$ cat src/rtl/alu16_if.sv
// Request/response bundle for the 16-bit execute-stage ALU.
// The requester drives the operands and the op code; the ALU returns the registered result and flags.
interface alu16_if #(
  parameter int WIDTH = 16
);
  logic             en;
  logic [WIDTH-1:0] a;
  logic [WIDTH-1:0] b;
  logic [3:0]       ctl;
  logic [WIDTH-1:0] y;
  logic             z;
  logic             n;
  logic             c;
  logic             v;
  logic             valid;

  modport master (
    output en, a, b, ctl,
    input  y, z, n, c, v, valid
  );

  modport slave (
    input  en, a, b, ctl,
    output y, z, n, c, v, valid
  );
endinterface

$ cat src/rtl/alu16.sv
// Registered integer ALU: the result and the z/n/c/v flags are captured one clock after an en=1 request.
// The datapath ahead of the output register is purely combinational and holds no state.
module alu16 #(
  parameter int WIDTH = 16
) (
  input  logic   clk,
  input  logic   rst_n,
  alu16_if.slave bus
);
  localparam int SHW = $clog2(WIDTH);
  localparam int MSB = WIDTH - 1;

  localparam logic [3:0] OP_AND  = 4'd0;
  localparam logic [3:0] OP_OR   = 4'd1;
  localparam logic [3:0] OP_ADD  = 4'd2;
  localparam logic [3:0] OP_XOR  = 4'd3;
  localparam logic [3:0] OP_NOR  = 4'd4;
  localparam logic [3:0] OP_SLL  = 4'd5;
  localparam logic [3:0] OP_SUB  = 4'd6;
  localparam logic [3:0] OP_SLT  = 4'd7;
  localparam logic [3:0] OP_SRL  = 4'd8;
  localparam logic [3:0] OP_SRA  = 4'd9;
  localparam logic [3:0] OP_SLTU = 4'd10;
  localparam logic [3:0] OP_NAND = 4'd11;
  localparam logic [3:0] OP_PASA = 4'd12;
  localparam logic [3:0] OP_PASB = 4'd13;
  localparam logic [3:0] OP_ROL  = 4'd14;

  logic [SHW-1:0]     w_sh;
  logic [WIDTH:0]     w_add;
  logic [WIDTH:0]     w_sub;
  logic               w_add_v;
  logic               w_sub_v;
  logic               w_slt;
  logic               w_sltu;
  logic [WIDTH-1:0]   w_sra;
  logic [2*WIDTH-1:0] w_rol2;
  logic [WIDTH-1:0]   w_y;
  logic               w_c;
  logic               w_v;

  logic [WIDTH-1:0]   r_y;
  logic               r_z;
  logic               r_n;
  logic               r_c;
  logic               r_v;
  logic               r_valid;

  assign w_sh  = bus.b[SHW-1:0];
  assign w_add = {1'b0, bus.a} + {1'b0, bus.b};
  // Subtraction as a + ~b + 1 so that bit WIDTH is the no-borrow carry (1 when a >= b unsigned).
  assign w_sub = {1'b0, bus.a} + {1'b0, ~bus.b} + {{WIDTH{1'b0}}, 1'b1};

  assign w_add_v = (bus.a[MSB] == bus.b[MSB]) && (w_add[MSB] != bus.a[MSB]);
  assign w_sub_v = (bus.a[MSB] != bus.b[MSB]) && (w_sub[MSB] != bus.a[MSB]);

  // n XOR v of the difference stays correct even when a - b overflows.
  assign w_slt  = w_sub[MSB] ^ w_sub_v;
  assign w_sltu = ~w_sub[WIDTH];

  assign w_sra  = $unsigned($signed(bus.a) >>> w_sh);
  assign w_rol2 = {bus.a, bus.a} << w_sh;

  always_comb begin
    w_y = '0;
    w_c = 1'b0;
    w_v = 1'b0;
    case (bus.ctl)
      OP_AND:  w_y = bus.a & bus.b;
      OP_OR:   w_y = bus.a | bus.b;
      OP_ADD: begin
        w_y = w_add[MSB:0];
        w_c = w_add[WIDTH];
        w_v = w_add_v;
      end
      OP_XOR:  w_y = bus.a ^ bus.b;
      OP_NOR:  w_y = ~(bus.a | bus.b);
      OP_SLL:  w_y = bus.a << w_sh;
      OP_SUB: begin
        w_y = w_sub[MSB:0];
        w_c = w_sub[WIDTH];
        w_v = w_sub_v;
      end
      OP_SLT:  w_y = {{(WIDTH-1){1'b0}}, w_slt};
      OP_SRL:  w_y = bus.a >> w_sh;
      OP_SRA:  w_y = w_sra;
      OP_SLTU: w_y = {{(WIDTH-1){1'b0}}, w_sltu};
      OP_NAND: w_y = ~(bus.a & bus.b);
      OP_PASA: w_y = bus.a;
      OP_PASB: w_y = bus.b;
      OP_ROL:  w_y = w_rol2[2*WIDTH-1:WIDTH];
      default: w_y = '0;
    endcase
  end

  always_ff @(posedge clk or negedge rst_n) begin
    if (!rst_n) begin
      r_y     <= '0;
      r_z     <= 1'b1;
      r_n     <= 1'b0;
      r_c     <= 1'b0;
      r_v     <= 1'b0;
      r_valid <= 1'b0;
    end else if (bus.en) begin
      r_y     <= w_y;
      r_z     <= (w_y == '0);
      r_n     <= w_y[MSB];
      r_c     <= w_c;
      r_v     <= w_v;
      r_valid <= 1'b1;
    end else begin
      r_valid <= 1'b0;
    end
  end

  assign bus.y     = r_y;
  assign bus.z     = r_z;
  assign bus.n     = r_n;
  assign bus.c     = r_c;
  assign bus.v     = r_v;
  assign bus.valid = r_valid;
endmodule

$ cat src/flat_wrapper.sv
// flat-port wrapper written by rule: the top's interface ports become plain ports
module alu16_flat 
#(
  parameter int WIDTH = 16
)
  (clk, rst_n, bus_en, bus_a, bus_b, bus_ctl, bus_y, bus_z, bus_n, bus_c, bus_v, bus_valid);
  alu16_if #(.WIDTH(WIDTH)) bus_i ();
  input  logic clk;
  input  logic rst_n;
  input wire logic [$bits(bus_i.en)-1:0] bus_en;
  input wire logic [$bits(bus_i.a)-1:0] bus_a;
  input wire logic [$bits(bus_i.b)-1:0] bus_b;
  input wire logic [$bits(bus_i.ctl)-1:0] bus_ctl;
  output wire logic [$bits(bus_i.y)-1:0] bus_y;
  output wire logic [$bits(bus_i.z)-1:0] bus_z;
  output wire logic [$bits(bus_i.n)-1:0] bus_n;
  output wire logic [$bits(bus_i.c)-1:0] bus_c;
  output wire logic [$bits(bus_i.v)-1:0] bus_v;
  output wire logic [$bits(bus_i.valid)-1:0] bus_valid;
  assign bus_i.en = bus_en;
  assign bus_i.a = bus_a;
  assign bus_i.b = bus_b;
  assign bus_i.ctl = bus_ctl;
  assign bus_y = bus_i.y;
  assign bus_z = bus_i.z;
  assign bus_n = bus_i.n;
  assign bus_c = bus_i.c;
  assign bus_v = bus_i.v;
  assign bus_valid = bus_i.valid;
  alu16 #(.WIDTH(WIDTH)) u_core (.clk(clk), .rst_n(rst_n), .bus(bus_i));
endmodule
$ cat config.mk
export PLATFORM = asap7
export DESIGN_NAME = alu16_flat
export DESIGN_NICKNAME = d
export VERILOG_FILES = /design/src/rtl/alu16_if.sv /design/src/rtl/alu16.sv /design/src/flat_wrapper.sv
export SDC_FILE = /design/constraint.sdc
export NUM_CORES = 1
export LEC_CHECK = 0
export ABC_AREA = 1
export ABC_CLOCK_PERIOD_IN_PS = 690
export BUFFER_PORTS_ARGS = -buffer_cell BUFx2_ASAP7_75t_R
export CAP_MARGIN = 25
export CORE_MARGIN = 1.5
export CORE_UTILIZATION = 57
export CORNER = WC
export DETAILED_ROUTE_END_ITERATION = 8
export MAX_ROUTING_LAYER = M5
export PLACE_DENSITY = 0.79
export SLEW_MARGIN = 20
export SYNTH_ARGS = -nofsm -noshare
export SYNTH_HDL_FRONTEND = slang
export SYNTH_SLANG_ARGS = --single-unit
$ cat constraint.sdc
# times in ps, capacitances in fF
create_clock -name clk -period 690 [get_ports clk]
set_input_delay 207 -clock clk [delete_from_list [all_inputs] [get_ports clk]]
set_output_delay 207 -clock clk [all_outputs]
set_load 5 [all_outputs]
$ cat asap7_excerpts/config.mk
# Some lines of asap7/config.mk
# The design's config.mk overrides what is set with ?=.
export DONT_USE_CELLS          = *x1p*_ASAP7* *xp*_ASAP7*
export DONT_USE_CELLS          += SDF* ICG*
export IO_PLACER_H             ?= M4
export IO_PLACER_V             ?= M5
export PLACE_DENSITY ?= 0.60
export MIN_ROUTING_LAYER       ?= M2
export MIN_CLK_ROUTING_LAYER   ?= M4
export MAX_ROUTING_LAYER       ?= M7
$ cat asap7_excerpts/tech.lef
# Some lines of asap7/lef/asap7_tech_1x_201209.lef
LAYER M2
  TYPE ROUTING ;
  DIRECTION HORIZONTAL ;
  WIDTH 0.018 ;
  PITCH 0.045 0.036 ;
END M2
LAYER M3
  TYPE ROUTING ;
  DIRECTION VERTICAL ;
  PITCH 0.036 ;
  WIDTH 0.018 ;
END M3
LAYER M4
  TYPE ROUTING ;
  DIRECTION HORIZONTAL ;
  PITCH 0.048 ;
  WIDTH 0.024 ;
END M4
LAYER M5
  TYPE ROUTING ;
  DIRECTION VERTICAL ;
  PITCH 0.048 ;
  WIDTH 0.024 ;
END M5
LAYER M6
  TYPE ROUTING ;
  DIRECTION HORIZONTAL ;
  PITCH 0.064 ;
  WIDTH 0.032 ;
END M6
LAYER M7
  TYPE ROUTING ;
  DIRECTION VERTICAL ;
  PITCH 0.064 ;
  WIDTH 0.032 ;
  TYPE ROUTING ;
  DIRECTION VERTICAL ;
END M7
# Some lines of asap7/lef/asap7sc7p5t_28_R_1x_220121a.lef
SITE asap7sc7p5t
  CLASS CORE ;
  SIZE 0.054 BY 0.270 ;
END asap7sc7p5t
$ cat asap7_excerpts/setRC.tcl
# Some lines of asap7/setRC.tcl
# kohm/um and fF/um, for estimates until the routed wires are extracted.
set_layer_rc -layer M2 -resistance 4.62311E-02 -capacitance 1.84542E-01
set_layer_rc -layer M3 -resistance 3.63251E-02 -capacitance 1.53955E-01
set_layer_rc -layer M4 -resistance 2.03083E-02 -capacitance 1.89434E-01
set_layer_rc -layer M5 -resistance 1.93005E-02 -capacitance 1.71593E-01
set_layer_rc -layer M6 -resistance 1.18619E-02 -capacitance 1.76146E-01
set_layer_rc -layer M7 -resistance 1.25311E-02 -capacitance 1.47030E-01
set_wire_rc -signal -resistance 3.23151E-02 -capacitance 1.73323E-01
set_wire_rc -clock -resistance 5.13971E-02 -capacitance 1.44549E-01
$ cat asap7_excerpts/cells.lib
/* An excerpt, not the whole library; the values are those that the flow read. It holds, for a
   selection of cell families, the type with the most instances after synthesis (run 1). Some cells
   of the worst setup path after synthesis (run 1) are included. Delay tables are given for some
   arcs of that path, cut to the rows and columns near its slews and loads. Further tables are
   examples, with their first few index points only. Units and nominal conditions, the same in each
   file, are given once. Other cells, attributes and tables are omitted. */
/* asap7/lib/NLDM/asap7sc7p5t_AO_RVT_SS_nldm_211120.lib.gz */
library (asap7sc7p5t_AO_RVT_SS_nldm_211120) {
  delay_model : table_lookup;
  capacitive_load_unit (1,ff);
  leakage_power_unit : "1pW";
  time_unit : "1ps";
  voltage_unit : "1V";
  nom_temperature : 100;
  nom_voltage : 0.63;
  operating_conditions (PVT_0P63V_100C) {
    process : 1;
    temperature : 100;
    voltage : 0.63;
  }
  lu_table_template (delay_template_7x7_x1) {
    variable_1 : input_net_transition;
    variable_2 : total_output_net_capacitance;
  }
  power_lut_template (power_template_7x7_x1) {
    variable_1 : input_transition_time;
    variable_2 : total_output_net_capacitance;
  }
  cell (AOI21x1_ASAP7_75t_R) {
    area : 0.11664;
    leakage_power () {
      value : 1808.77;
    }
    pin (Y) {
      direction : output;
      function : "(!A1 * !B) + (!A2 * !B)";
      timing () {
        related_pin : "A2";
        timing_sense : negative_unate;
        timing_type : combinational;
        cell_fall (delay_template_7x7_x1) {
          index_1 ("20, 40, 80");
          index_2 ("0.72, 1.44, 2.88, 5.76");
          values ( \
            "14.7071, 18.0327, 24.4116, 37.0325", \
            "18.6395, 22.541, 29.6529, 42.3561", \
            "24.4208, 29.4276, 37.9724, 52.5828" \
          );
        }
      }
      internal_power () {
        related_pin : "B";
        when : "(!A1 * !A2)";
        rise_power (power_template_7x7_x1) {
          index_1 ("5, 10");
          index_2 ("0.36, 0.72, 1.44");
          values ( \
            "0.200652, 0.203109, 0.205499", \
            "0.197194, 0.198497, 0.201879" \
          );
        }
      }
    }
    pin (A1) {
      direction : input;
      capacitance : 1.02945;
    }
    pin (A2) {
      direction : input;
      capacitance : 0.885352;
    }
    pin (B) {
      direction : input;
      capacitance : 1.06635;
    }
  }
}
/* asap7/lib/NLDM/asap7sc7p5t_INVBUF_RVT_SS_nldm_220122.lib.gz */
library (asap7sc7p5t_INVBUF_RVT_SS_nldm_211120) {
  lu_table_template (delay_template_7x7_x1) {
    variable_1 : input_net_transition;
    variable_2 : total_output_net_capacitance;
  }
  cell (BUFx3_ASAP7_75t_R) {
    area : 0.08748;
    pin (Y) {
      direction : output;
      function : "A";
      timing () {
        related_pin : "A";
        timing_sense : positive_unate;
        timing_type : combinational;
        cell_fall (delay_template_7x7_x1) {
          index_1 ("5, 10");
          index_2 ("1.44, 2.88, 5.76");
          values ( \
            "24.8193, 28.1881, 33.8516", \
            "26.432, 29.8185, 35.4588" \
          );
        }
      }
    }
    pin (A) {
      direction : input;
      capacitance : 0.587707;
    }
  }
  cell (INVx1_ASAP7_75t_R) {
    area : 0.04374;
    leakage_power () {
      value : 707.158;
    }
    pin (Y) {
      direction : output;
      function : "!A";
    }
    pin (A) {
      direction : input;
      capacitance : 0.578766;
    }
  }
}
/* asap7/lib/NLDM/asap7sc7p5t_OA_RVT_SS_nldm_211120.lib.gz */
library (asap7sc7p5t_OA_RVT_SS_nldm_211120) {
  lu_table_template (delay_template_7x7_x1) {
    variable_1 : input_net_transition;
    variable_2 : total_output_net_capacitance;
  }
  cell (OAI21x1_ASAP7_75t_R) {
    area : 0.11664;
    leakage_power () {
      value : 1909.21;
    }
    pin (Y) {
      direction : output;
      function : "(!A1 * !A2) + (!B)";
      timing () {
        related_pin : "A1";
        timing_sense : negative_unate;
        timing_type : combinational;
        cell_rise (delay_template_7x7_x1) {
          index_1 ("20, 40");
          index_2 ("0.72, 1.44");
          values ( \
            "19.5484, 24.2141", \
            "24.8917, 30.4295" \
          );
        }
      }
    }
    pin (A1) {
      direction : input;
      capacitance : 1.02824;
    }
    pin (A2) {
      direction : input;
      capacitance : 0.874367;
    }
    pin (B) {
      direction : input;
      capacitance : 1.16756;
    }
  }
}
/* asap7/lib/NLDM/asap7sc7p5t_SIMPLE_RVT_SS_nldm_211120.lib.gz */
library (asap7sc7p5t_SIMPLE_RVT_SS_nldm_211120) {
  lu_table_template (delay_template_7x7_x1) {
    variable_1 : input_net_transition;
    variable_2 : total_output_net_capacitance;
  }
  cell (NAND2x1_ASAP7_75t_R) {
    area : 0.08748;
    leakage_power () {
      value : 1019.9;
    }
    pin (Y) {
      direction : output;
      function : "(!A) + (!B)";
      timing () {
        related_pin : "B";
        timing_sense : negative_unate;
        timing_type : combinational;
        cell_rise (delay_template_7x7_x1) {
          index_1 ("10, 20, 40");
          index_2 ("0.72, 1.44, 2.88, 5.76");
          values ( \
            "13.9611, 18.9133, 28.3629, 46.9443", \
            "17.548, 22.3197, 31.8669, 50.5575", \
            "23.1055, 29.3877, 39.2225, 57.8283" \
          );
        }
      }
    }
    pin (A) {
      direction : input;
      capacitance : 0.924899;
    }
    pin (B) {
      direction : input;
      capacitance : 0.924444;
    }
  }
  cell (NOR2x1_ASAP7_75t_R) {
    area : 0.08748;
    leakage_power () {
      value : 1352.53;
    }
    pin (Y) {
      direction : output;
      function : "(!A * !B)";
      timing () {
        related_pin : "B";
        timing_sense : negative_unate;
        timing_type : combinational;
        cell_rise (delay_template_7x7_x1) {
          index_1 ("10, 20, 40");
          index_2 ("0.72, 1.44, 2.88");
          values ( \
            "13.4956, 18.2622, 27.5688", \
            "16.5138, 21.2471, 30.6211", \
            "20.4932, 26.8619, 36.9603" \
          );
        }
      }
    }
    pin (A) {
      direction : input;
      capacitance : 0.940205;
    }
    pin (B) {
      direction : input;
      capacitance : 0.955654;
    }
  }
}
Cells and area after synthesis (run 1), for the excerpt's cell types
cells by type
  cell type                      count  area of all instances (um2)
  NAND2x1                        164    14.347
  NOR2x1                         161    14.084
  AOI21x1                        138    16.096
  OAI21x1                        138    16.096
  INVx1                          122    5.336
  BUFx3                          20     1.750
  types not in the excerpt (33)  396    50.505
  total                          1139   118.215

Worst setup path after synthesis (run 1), arc by arc
OpenSTA, ideal clock, no wires.

start of the path
  kind = input to register
  input arrival = 207.0 ps

arc by arc
  cell type  timing arc  transitions   slew at the input (ps)  fanout  output load (fF)  cell delay (ps)  arrival at the output (ps)
  BUFx3      A to Y      fall to fall  0.0                     6       5.32              31.4             238.4
  NAND2x1    B to Y      fall to rise  25.0                    3       2.52              31.3             269.7
  INVx1      A to Y      rise to fall  46.7                    3       2.80              33.5             303.2
  FAx1       CI to CON   fall to rise  37.5                    2       1.50              47.6             350.8
  INVx1      A to Y      rise to fall  76.2                    4       3.52              46.7             397.4
  NAND2x1    A to Y      fall to rise  51.5                    1       0.89              31.2             428.6
  AOI21x1    A2 to Y     rise to fall  32.8                    4       3.23              29.3             457.9
  NAND3x1    A to Y      fall to rise  39.7                    3       2.60              39.1             497.0
  AO21x1     A1 to Y     rise to rise  58.0                    1       0.89              36.7             533.7
  AOI21x1    A2 to Y     rise to fall  20.6                    1       0.95              15.9             549.6
  NOR2x1     B to Y      fall to rise  30.3                    1       0.92              20.1             569.8
  NAND2x1    A to Y      rise to fall  25.4                    2       1.45              19.3             589.1
  NOR2x1     A to Y      fall to rise  23.3                    1       1.12              21.7             610.8
  NAND3x1    C to Y      rise to fall  25.2                    1       1.02              18.8             629.6
  OAI21x1    A1 to Y     fall to rise  20.8                    1       0.53              18.5             648.1

at the end point
  arrival time = 648.1 ps
  required time = 653.4 ps
  path slack = 5.3 ps

==> results, run 1 <==
- The net count of the finished layout is 1376.
- The share of the core filled with cells is 66.9%.
- The worst slack at placement is -15.0 ps.
- After detailed routing, the average wire length per cell comes to ~2.3 µm.
- Counting every instance in the synthesized netlist gives 1139.
- The routability congestion estimate is 0.748.
- The routed via count divided by cell count is roughly 7.4.
- The residual overflow from global routing is 0.
- The count of endpoints failing setup in the final report is 0.
- The DRC violation total after the first TritonRoute iteration is 192.
- The clock-pin slew of the registers on the worst-case setup and hold paths is between 30 and 40 ps.
- In this run the deepest clock path goes through 2 buffers.
- The area of the placeable core is about 200 µm².
- TritonCTS built the clock tree.
- Setup repair after global routing left no endpoint under its margin.
- The synthesized netlist contains 39 unique library cells.
- The post-CTS setup buffer count is 0.
- Along the worst hold path, the cell count comes to 1.
- Clock tree synthesis inserted a total of 3 buffers.
- For this run, global-route usage on M4 was measured as under 10%.
- Counting every sink on the clock net gives 20.
- In this run the power spent charging and discharging nets is 0.000118 W.
- The number of input and output port buffers inserted is approximately 60.
- The logic gate share of total power is between 80% and 90%.
- The count of unresolved DRC violations after routing is 0.
- The number of warnings issued by yosys is 1.
- The via count of the first global-routing pass came to 9557.
- The most common cell after layout, fill and taps aside is BUFx2_ASAP7_75t_R.
- The register area share after synthesis is approximately 6.4%.
- The number of hold buffers added after CTS is 0.
- The global-route M2 utilization is 30.2%.
- In the final layout, the share of cells above drive strength 1 is a little under 30%.
- The pin count of the biggest net entering global routing is 24.
- The number of antenna cells inserted is 0.
- The worst setup path is launched from an input pin.
- The smallest setup slack after layout is 57.2 ps.
- The number of cell instances on the worst register-to-register path is 2.
- The count of pins over their slew limit was 0.
- The floorplan row count is between 50 and 60.
- After synthesis, the mean cell area works out to about 0.10 µm².
- The internal power of the cells is between 0.00009 and 0.0001 W.
- The most utilized layer in the global route result is M2.
- The number of hold violations in the final report came to 0.
- The fraction of power consumed by sequential logic is about an eighth.
- The floorplan step set the die width to ~17 µm.
- The worst clock skew is 0 ps.
- Data on the critical path arrives at its endpoint at 678 ps.
- The path class of the tightest hold or removal check is flip-flop to flip-flop.
- The cell area after synthesis is between 100 and 150 µm².
- The switching portion of total power is a little under three fifths.
- The first-pass GRT wire length is between 5 and 6 mm.
- CTS built an H-tree with a depth of 1.
- Global routing used 16.8% of the available tracks across all layers.
- The die boundary height is 17.4 µm.
- STA puts the critical path data required time at roughly 740 ps.
- The clock power share is between 6 and 7%.
- CTS placed an instance of BUFx4_ASAP7_75t_R at the clock tree root.
- Leaving out fill and tap cells, the most frequent cells in the layout are 195 x BUFx2_ASAP7_75t_R, 164 x NAND2x1_ASAP7_75t_R, 161 x NOR2x1_ASAP7_75t_R.
- 60 I/O pins were placed.
- The area enclosed by the die boundary is slightly above 300 µm².
- At the pin with the least slew margin, the transition time is 200 ps.
- Based on the critical path, the design can be clocked at up to approximately 1600 MHz.
- The worst setup path is captured at a flip-flop.
- In this run the power density over the cells is 1570 mW/mm².
- For this configuration, the core starts out at a cell density of about three fifths.
- The detailed-route wire length is ~3.3 mm.
- The worst path uses 91.7% of the clock period.
- The relative slew slack is a little under two fifths.
- The leakage power is 1440 nW.
- The insertion delay of the later-clocked pin in the worst-skew pair is about 73 ps.
- The synthesis-to-finish area growth is 14.1%.
- The max-cap check violation count is 0.
- Once detail routing completed, the nets flagged for antenna violations numbered 0.
- The global-route M3 utilization is a little over a quarter.
- The half-perimeter wire length after detailed placement is between 2 and 3 mm.
- Fill cells in the final layout number roughly 1100.
- The post-cts repair resize count is 0.
- Across the VDD grid, the largest voltage drop is between 1 and 1.5 mV.
- The detailed-route via count is ~11000.
- The run finished with clean final reports.
- Of all nets on the critical path, the largest fanout is 19.
- By startpoint and endpoint, the worst setup path is classified as input pin to flip-flop.
- The final critical path time including I/O delays and setup is ~630 ps.
- The length of the first detailed-routing pass in iterations is 6.
- The flip-flop and latch count after synthesis is 20.
cells by family after synthesis:
group                    Yosys count  share of synthesized area, %
flip-flops                        20                          6.41
AO/OA/AOI/OAI                    375                          36.0
adder cells (fa/ha/maj)           10                          1.23
other                              1                        0.0370
buffers and inverters            211                          11.1
XOR/XNOR                           6                         0.814
AND/OR/NAND/NOR                  516                          44.4
synthesized netlist by cell type (all sizes together):
library cell,count,share of area (%)
TIEHI,1,0.037
AND4,1,0.086
OAI21,138,14
MAJ,8,0.89
NOR3,22,3.0
NAND2,189,15
AOI21,138,14
OR2,6,0.44
FA,2,0.35
AOI211,5,0.74
AO32,3,0.30
AO22,1,0.11
INV,154,6.3
XOR2,6,0.81
OA21,20,1.7
DFFASRHQN,20,6.4
BUF,57,4.8
OAI22,3,0.37
NOR2,194,16
AO21,55,4.1
OR4,4,0.35
AND2,32,2.5
OR3,8,0.59
AOI22,11,1.4
OA22,1,0.12
NAND3,30,4.1
AND3,30,2.2
worst max-delay path: stages:
cell                 delay [ps]
BUFx2_ASAP7_75t_R            33
BUFx5_ASAP7_75t_R            59
BUFx6f_ASAP7_75t_R           42
NAND2x1_ASAP7_75t_R          38
INVx1_ASAP7_75t_R            26
OAI21x1_ASAP7_75t_R          31
NAND2x1_ASAP7_75t_R          21
OAI21x1_ASAP7_75t_R          21
NOR2x1_ASAP7_75t_R           30
INVx1_ASAP7_75t_R            21
AOI21x1_ASAP7_75t_R          20
NOR3x1_ASAP7_75t_R           34
NAND2x1_ASAP7_75t_R          24
NOR3x1_ASAP7_75t_R           24
NAND3x1_ASAP7_75t_R          20
OAI21x1_ASAP7_75t_R          18
path summary, 6_finish.rpt:
kind                                             start                     endpoint  slack (ps)
max in group asynchronous                        rst_n     u_core.bus.z$_DFFE_PN1P_         478
hold / removal             u_core.bus.y[2]$_DFFE_PN0P_  u_core.bus.y[2]$_DFFE_PN0P_          84
min in group asynchronous                        rst_n  u_core.bus.y[1]$_DFFE_PN0P_         143
hold reg to reg            u_core.bus.y[2]$_DFFE_PN0P_  u_core.bus.y[2]$_DFFE_PN0P_          84
setup / recovery                              bus_b[0]     u_core.bus.z$_DFFE_PN1P_          57
setup reg to reg           u_core.bus.y[9]$_DFFE_PN0P_  u_core.bus.y[9]$_DFFE_PN0P_         502
routing by layer:
layer / routed length [µm] / share of wire (%)
M2: 1080 / 33
M3: 1620 / 50
M4: 491 / 15
M5: 70 / 2.1
M6: 0 / 0
M7: 0 / 0
final cells by class:
class	instances	area [µm²]	area share, %
well taps	104	3.03	2.25
inverters	154	7.46	5.53
clock inverters	1	0.0729	0.0540
tie cells	20	0.875	0.649
repair buffers	229	18.0	13.4
clock buffers	3	0.306	0.227
flip-flops and latches	20	7.58	5.62
multi-input cells	907	97.5	72.3
sequential cells by signal (all words and copies together) (netlist names):
signal and count:
u_core.bus.c 1, u_core.bus.z 1, u_core.bus.valid 1, u_core.bus.n 1, u_core.bus.v 1, u_core.bus.y 15
stage by stage:
step	hold slack (ps)	std cells	power, W	TNS [ps]	cell area, µm²
after floorplan	80.2	1158	0.000160	0	119
after global placement	83.5	1434	0.000195	-32.5	135
after detailed placement	85.2	1434	0.000197	-66.0	135
after CTS	84.6	1438	0.000211	0	135
after global routing	89.3	1438	0.000220	0	135
final	83.6	1438	0.000212	0	135
power by group through the flow:
stage | sequential [W] | combinational (W) | clock [W]
after global routing | 0.0000276 | 0.000177 | 0.0000155
after floorplan | 0.0000277 | 0.000132 | 0
after CTS | 0.0000275 | 0.000169 | 0.0000147
final | 0.0000275 | 0.000170 | 0.0000146
after global placement | 0.0000279 | 0.000167 | 0
after detailed placement | 0.0000280 | 0.000169 | 0
No activity file was read; power rests on OpenSTA's default activity.
==> inputs of run 2 (changes only) <==
--- a/config.mk
+++ b/config.mk
@@ -6,15 +6,15 @@
 export NUM_CORES = 1
 export LEC_CHECK = 0
 export ABC_AREA = 1
-export ABC_CLOCK_PERIOD_IN_PS = 690
+export ABC_CLOCK_PERIOD_IN_PS = 600
 export BUFFER_PORTS_ARGS = -buffer_cell BUFx2_ASAP7_75t_R
 export CAP_MARGIN = 25
 export CORE_MARGIN = 1.5
-export CORE_UTILIZATION = 57
+export CORE_UTILIZATION = 63
 export CORNER = WC
 export DETAILED_ROUTE_END_ITERATION = 8
 export MAX_ROUTING_LAYER = M5
-export PLACE_DENSITY = 0.79
+export PLACE_DENSITY = 0.82
 export SLEW_MARGIN = 20
 export SYNTH_ARGS = -nofsm -noshare
 export SYNTH_HDL_FRONTEND = slang
==> constraint.sdc (replaced) <==
# times in ps, capacitances in fF
create_clock -name clk -period 600 [get_ports clk]
set_input_delay 180 -clock clk [delete_from_list [all_inputs] [get_ports clk]]
set_output_delay 180 -clock clk [all_outputs]
set_load 5 [all_outputs]
==> run 2 against run 1 <==
- the run now ends with negative setup slack unresolved
- global-route usage is 3.4 points higher
- register-to-register slack worse by 86 ps
- sequential power is 15% higher
- worst hold slack hardly changed
- clock skew stayed put
- largest cell class unchanged
- power is 26% higher
- utilization is 14 points higher
- non-clock buffer count is 169 higher
- routed wire length is 15% higher
- highest routed layer unchanged
==> results, run 2 (synthesis gave the netlist of run 1 again) <==
- The run finished, with violations left.
- The final reports fail on negative setup slack.
- The clock sink count is 20.
- The fraction of the cycle the final worst path needs is 100%.
- For this design the static power due to leakage is between 1500 and 2000 nW.
- Buffers inserted to repair hold after CTS numbered 0.
- Setup slack on the worst reg-to-reg path comes out at between 400 and 500 ps.
- 0 antenna diodes ended up in the layout.
- The smallest setup slack after layout is -1.18 ps.
- The worst setup path is captured at a flip-flop.
- The start point of the worst hold path is u_core.bus.y[2]$_DFFE_PN0P_.
- The clock tree buffer depth is 2.
- The width of the die is between 15 and 20 µm.
- The count of pins over their slew limit is 0.
- The detailed router put a total of roughly 1.1 mm of wire on M2.
- For the final routed database, the setup TNS stands at -1.18 ps.
- For this run, the total global-route usage over all layers was measured as 20.2%.
- IR analysis of the VDD net gives a maximum drop of just over 0.8 mV.
- 60 I/O pins were placed.
- In this run the worst path has a maximum fanout of 28.
- Wires add up to approximately 3.7 mm.
- The routed wire length on M4 is between 500 and 600 µm.
- The count of unresolved DRC violations after routing is 0.
- In this run the number of H-tree levels came out at 1.
- Power comes to between 0.0002 and 0.0003 W.
- The die boundary height is approximately 17 µm.
- The destination of the worst hold path is u_core.bus.y[2]$_DFFE_PN0P_.
- The count of buffers added on input and output ports is between 50 and 60.
- The synthesis-to-finish area growth is 26.8%.
- Summed over all nets, the half-perimeter wirelength after detailed placement is ~3.2 mm.
- Prior to clock tree synthesis, the placed netlist has a worst setup slack of -93.8 ps.
- The number of nets in the layout is 1545.
- The startpoint type of the worst setup path is an input pin.
- The most common cell after layout, fill and taps aside is BUFx2_ASAP7_75t_R.
- The start-to-end type of the worst setup path is input pin to flip-flop.
- The sum of M3 wire segment lengths after detailed routing is around 1.9 mm.
- The type of the worst min-delay path is flip-flop to flip-flop.
- The via count of the first global-routing pass is 10933.
- After floorplanning, the core was divided into 50 placement rows.
- The data required time at the worst endpoint is ~640 ps.
- The count of nets left with antenna violations once routing finished came out at 0.
- The slew at the pin with the worst max-slew slack is roughly 210 ps.
- The relative slew slack is a little over a third.
- The DRC violation total after the first TritonRoute iteration is 168.
- After detailed routing, the average wire length per cell comes to around 2.3 µm.
- The die covers approximately 280 µm².
- The pin count of the biggest net entering global routing is 29.
- The TritonCTS clock tree is done.
- Power spread over the standard cell area amounts to ~1800 mW/mm².
- The first detailed-routing pass ran for 4 iterations.
- For the worst setup path, the data arrival time is about 640 ps.
- The first-pass GRT wire length is approximately 5.6 mm.
- The worst clock skew is 0 ps.
- The number of cells on the worst reg-to-reg path is 2.
- The highest metal layer with signal wires is M5.
- The layout cell share with drive strength beyond 1 is between 30% and 40%.
- The detailed-route via count is 11943.
- The routability congestion estimate is roughly 0.72.
- The clock-pin slew of the registers on the worst-case setup and hold paths is 30 ps.
- The reg-to-reg startpoint is u_core.bus.y[12]$_DFFE_PN0P_.
- The final critical path time including I/O delays and setup is 601 ps.
- Setup violations remaining at the end of the flow were counted as 1.
- The number of hold violations in the final report is 0.
- The number of buffers inserted during clock tree synthesis is 3.
- The starting density of the core is roughly 64%.
- The core region is roughly 180 µm².
- After detailed routing, the number of vias per cell comes to 7.46.
- In the layout the commonest cells are 307 x BUFx2_ASAP7_75t_R, 160 x NAND2x1_ASAP7_75t_R, 158 x NOR2x1_ASAP7_75t_R.
- Summed over all layers, the global routing overflow is 0.
- The number of flip-flops under the largest register name is 15.
- Derived from the worst setup path, the maximum achievable clock frequency is approximately 1700 MHz.
- The capture instance of the worst register-to-register path is u_core.bus.y[12]$_DFFE_PN0P_.
- The worst hold path stage count is 1.
- The insertion delay of the later-clocked pin in the worst-skew pair is just over 70 ps.
- Max-cap violations in this run came to 0.
- The root buffer selected by CTS is BUFx4_ASAP7_75t_R.
run 2: what timing repair did:
| item | in CTS | in global routing |
|---|---|---|
| gates resized for setup | 1 | 19 |
| endpoints found under the setup margin | 5 | 7 |
| gates cloned | 0 | 0 |
| pin swaps | 1 | 17 |
| endpoints found under the hold margin | 0 | 0 |
| setup buffers | 1 | 6 |
run 2: worst max-delay path by stage:
stage                     startpoint                            to  slack [ps]  cells past startpoint
after floorplan             bus_a[0]      u_core.bus.z$_DFFE_PN1P_         -32                     15
after global placement      bus_b[0]      u_core.bus.z$_DFFE_PN1P_         -81                     14
after detailed placement    bus_b[0]   u_core.bus.y[0]$_DFFE_PN0P_         -94                     15
after CTS                   bus_b[0]  u_core.bus.y[12]$_DFFE_PN0P_         0.4                     15
after global routing        bus_b[0]      u_core.bus.z$_DFFE_PN1P_          -5                     15
final                       bus_b[0]      u_core.bus.z$_DFFE_PN1P_          -1                     16
run 2: layer usage:
metal  vias up  track usage [%]
M4         148             2.75
M6           0                -
M2        6241             33.3
M3        1137             34.4
M5           0             4.18
M7           -                -
M1        4417                -
run 2: cell type report:
cell class	count	area [µm²]
Multi-Input combinational cell	907	98.0
Tie cell	20	0.875
Inverter	154	7.57
Timing Repair Buffer	398	32.6
Tap cell	100	2.92
Fill cell	763	34.6
Sequential cell	20	7.58
Clock buffer	3	0.306
run 2: where the power goes:
part | internal, W | total [W] | switching, W
clock | 0.00000708 | 0.0000153 | 0.00000818
sequential | 0.0000291 | 0.0000315 | 0.00000240
combinational | 0.0000860 | 0.000220 | 0.000132
total | 0.000122 | 0.000267 | 0.000143
run 2: critical path, stage by stage:
cell	delay (ps)
BUFx12f_ASAP7_75t_R	23
BUFx10_ASAP7_75t_R	47
BUFx3_ASAP7_75t_R	47
NAND2x1_ASAP7_75t_R	32
INVx1_ASAP7_75t_R	29
OAI21x1_ASAP7_75t_R	34
AOI21x1_ASAP7_75t_R	26
INVx1_ASAP7_75t_R	23
AOI21x1_ASAP7_75t_R	20
NOR3x1_ASAP7_75t_R	28
OAI21x1_ASAP7_75t_R	27
AOI21x1_ASAP7_75t_R	24
NAND2x1_ASAP7_75t_R	21
NOR2x1_ASAP7_75t_R	26
NAND3x1_ASAP7_75t_R	22
OAI21x1_ASAP7_75t_R	22
run 2: stage by stage:
stage	cell area, µm²	cells	hold WS, ps	util (%)
after global placement	148	1592	83.3	80.5
final	150	1602	83.6	81.2
after detailed placement	148	1592	85.5	80.5
after floorplan	120	1158	80.2	-
after CTS	149	1596	85.2	80.7
after global routing	150	1602	90.1	81.2
==> inputs of run 3 (changes only) <==
--- a/config.mk
+++ b/config.mk
@@ -10,12 +10,12 @@
 export BUFFER_PORTS_ARGS = -buffer_cell BUFx2_ASAP7_75t_R
 export CAP_MARGIN = 25
 export CORE_MARGIN = 1.5
-export CORE_UTILIZATION = 63
+export CORE_UTILIZATION = 25
 export CORNER = WC
 export DETAILED_ROUTE_END_ITERATION = 8
 export MAX_ROUTING_LAYER = M5
-export PLACE_DENSITY = 0.82
-export SLEW_MARGIN = 20
+export PLACE_DENSITY = 0.4
+export SLEW_MARGIN = 0
 export SYNTH_ARGS = -nofsm -noshare
 export SYNTH_HDL_FRONTEND = slang
 export SYNTH_SLANG_ARGS = --single-unit
==> run 3 against run 2 <==
- the run now ends clean
- power up 6.0%
- clock power is 78% higher
- clock skew unchanged
- utilization is 48 points lower
- non-clock buffer count increased by 22
- largest cell class unchanged
- critical path depth is 2 lower
- sequential power about the same
- first-iteration DRC count decreased by 20%
- sequential share of layout area down 0.16 points
- worst setup slack better by 6.2 ps
==> results, run 3 (synthesis gave the netlist of run 1 again) <==
- The via count of the first global-routing pass came to 9925.
- The tree is rooted in a BUFx8_ASAP7_75t_R.
- The peak clock frequency supported by timing is between 1500 and 2000 MHz.
- CTS saw 20 sinks.
- The relative slew slack is between 30% and 40%.
- The first global-routing pass estimated 6.12 mm of wire.
- Among all stages on the critical path, the largest delay is contributed by BUFx2_ASAP7_75t_R.
- The H-tree level count is 1.
- The die covers 612 µm².
- For the pin with the worst max-slew slack, the measured transition is ~200 ps.
- In the layout the commonest cells are 318 x BUFx2_ASAP7_75t_R, 159 x NOR2x1_ASAP7_75t_R, 158 x NAND2x1_ASAP7_75t_R.
- STA classifies the critical path endpoint as a flip-flop.
- The routability congestion estimate is between 0.6 and 0.7.
- The worst slack at placement is -96.5 ps.
- The signal on the critical path passes through BUFx2 > BUFx6f > NOR2x2 > INVx3 > NOR2x2 > BUFx2 > AOI22x1 > NAND3x1 > AOI21x1 > NAND2x1 > NOR2x1 > NAND2x1 > BUFx3 > AO21x1.
- The fraction of the cycle the final worst path needs is 99.2%.
- In the final layout, the share of cells above drive strength 1 is slightly below 40%.
- Tracing the worst setup path back leads to its startpoint at bus_ctl[2].
- Setup slack on the worst reg-to-reg path comes out at just over 400 ps.
- At the later pin of the worst-skew pair, clock insertion delay measures approximately 62 ps.
- The count of pins over their slew limit is 0.
- The clock-pin slew of the registers on the worst-case setup and hold paths is roughly 22 ps.
- The number of input and output port buffers inserted is just under 60.
- The start-to-end type of the worst setup path is input pin to flip-flop.
- The number of antenna diodes in the final layout is 0.
- In this run the horizontal extent of the chip is around 25 µm.
- The startpoint identified for the worst register-to-register timing path is u_core.bus.y[8]$_DFFE_PN0P_.
- STA classifies the critical path startpoint as an input pin.
- Once the floorplan was initialized, standard cells occupied between 20% and 30% of the core.
- The final critical path time including I/O delays and setup is roughly 600 ps.
- The TritonCTS clock tree is done.
- The largest fanout on the critical path is 7.
- The library cell used most frequently in the layout, excluding fill and tap cells, is BUFx2_ASAP7_75t_R.
- After detailed routing, the total wire length is between 4 and 5 mm.
- The flow ran to the end, and the final reports show no timing, DRC or antenna violations.
- The smallest setup slack after layout is just over 5 ps.
- Adding up every negative setup slack in the final design gives 0 ps.
- The count of endpoints failing setup in the final report is 0.
- The total overflow left after global routing is 0.
- The share of the core filled with cells is between 30% and 40%.
- The most critical setup path has its endpoint at u_core.bus.y[9]$_DFFE_PN0P_.
- From synthesis to final layout, the design area changed by 30.9%.
- The endpoint identified for the worst register-to-register timing path is u_core.bus.y[8]$_DFFE_PN0P_.
- STA puts the critical path data arrival time at about 630 ps.
- The length of the first detailed-routing pass in iterations is 4.
- The number of flip-flops under the largest register name is 15.
- The leakage power is around 1800 nW.
- The count of unresolved DRC violations after routing is 0.
- The number of cell instances on the worst register-to-register path is 2.
- The half-perimeter wire length after detailed placement is around 3.8 mm.
- Entering global routing, the biggest net connects 23 pins.
- The worst hold slack across all endpoints is ~84 ps.
- For this block, the via count after detailed routing is ~11000.
- The number of nets in the layout is between 1500 and 2000.
- For this run, the total global-route usage over all layers was measured as around a tenth.
- The number of hold buffers added after CTS is 0.
- Setup repair after global routing could not meet its margin everywhere.
- The area of the placeable core is 469 µm².
- In this run the worst hold path is classified as flip-flop to flip-flop.
- Counting along the longest clock path gives a buffer depth of 2.
- The die boundary height is between 20 and 25 µm.
- The number of buffers inserted during clock tree synthesis is 3.
- The number of hold violations in the final report came to 0.
- The final routed wire length divided by cell count is approximately 2.5 µm.
- In this run, the number of DRC markers left after iteration 0 of detailed routing was 134.
- Across the run, the number of max-cap violations was 0.
- Using the TritonRoute via totals, the vias-per-cell ratio works out to around 6.6.
- The worst-case IR drop observed on VDD is 2.00 mV.
- The remaining antenna violation count after routing is 0.
- For this design the ratio of total power to cell area is between 1500 and 2000 mW/mm².
- The number of placed I/O pins is 60.
- Row generation in the floorplan step produced 80 rows.
- Between clock sinks in the finished design, the worst skew comes to 0 ps.
- Data on the critical path is required at its endpoint by around 630 ps.
- Power comes to approximately 0.00028 W.
- The worst stage delay on the critical path is ~43 ps.
## run 3: changes by cell type in the layout (fill, tap and decap cells not counted), moves of 3 or more
cell	change
BUFx2_ASAP7_75t_R	+11
BUFx12f_ASAP7_75t_R	+4
BUFx8_ASAP7_75t_R	+4
BUFx3_ASAP7_75t_R	+5
BUFx6f_ASAP7_75t_R	+4
BUFx4_ASAP7_75t_R	-3
## run 3: worst min-delay path by stage
stage | start | to | slack, ps | cells after the start
4_1_cts | u_core.bus.v$_DFFE_PN0P_ | u_core.bus.v$_DFFE_PN0P_ | 85 | 1
3_5_place_dp | u_core.bus.v$_DFFE_PN0P_ | u_core.bus.v$_DFFE_PN0P_ | 85 | 1
6_report | u_core.bus.v$_DFFE_PN0P_ | u_core.bus.v$_DFFE_PN0P_ | 84 | 1
3_3_place_gp | u_core.bus.y[2]$_DFFE_PN0P_ | u_core.bus.y[2]$_DFFE_PN0P_ | 85 | 1
2_1_floorplan | u_core.bus.v$_DFFE_PN0P_ | u_core.bus.v$_DFFE_PN0P_ | 80 | 1
5_1_grt | u_core.bus.v$_DFFE_PN0P_ | u_core.bus.v$_DFFE_PN0P_ | 88 | 1
## run 3: where the power goes
part           switching, W  internal, W
logic              0.000133    0.0000891
registers        0.00000242    0.0000292
clock network    0.00000958    0.0000177
## run 3: layer usage
metal  track usage, %  vias to the layer above  share of wire (%)  wire, µm
M1                  -                     4462                  -         -
M2               21.2                     6297                 46      1920
M3               16.3                      409                 48      2020
M4               1.13                       22                6.0       254
M5              0.394                        0               0.50        21
M6                  -                        0                  0         0
M7                  -                        -                  0         0
## run 3: cell type report
| cell class | instances | area, µm² |
|---|---|---|
| clock buffer | 4 | 0.700 |
| fill | 2474 | 314 |
| inverter | 154 | 7.63 |
| multi-input combinational | 907 | 98.1 |
| sequential | 20 | 7.58 |
| tap | 160 | 4.67 |
| tie | 20 | 0.875 |
| timing repair buffer | 420 | 35.2 |
## run 3: worst max-delay path: cells and delay by family
kind	cells	cell delay [ps]
compound gates	3	67
simple gates	6	208
buf+inv	5	169
## run 3: per-stage QoR
| stage | instances | area, µm² |
|---|---|---|
| 5_1_grt | 1685 | 155 |
| 2_1_floorplan | 1158 | 120 |
| 3_3_place_gp | 1668 | 152 |
| 3_5_place_dp | 1668 | 152 |
| 4_1_cts | 1674 | 153 |
| 6_report | 1685 | 155 |
## run 3: what timing repair did
item / in CTS / in global routing
setup endpoints to repair: 13 / 14
resized for setup: 12 / 26
setup buffers: 2 / 11
pin swaps: 16 / 34
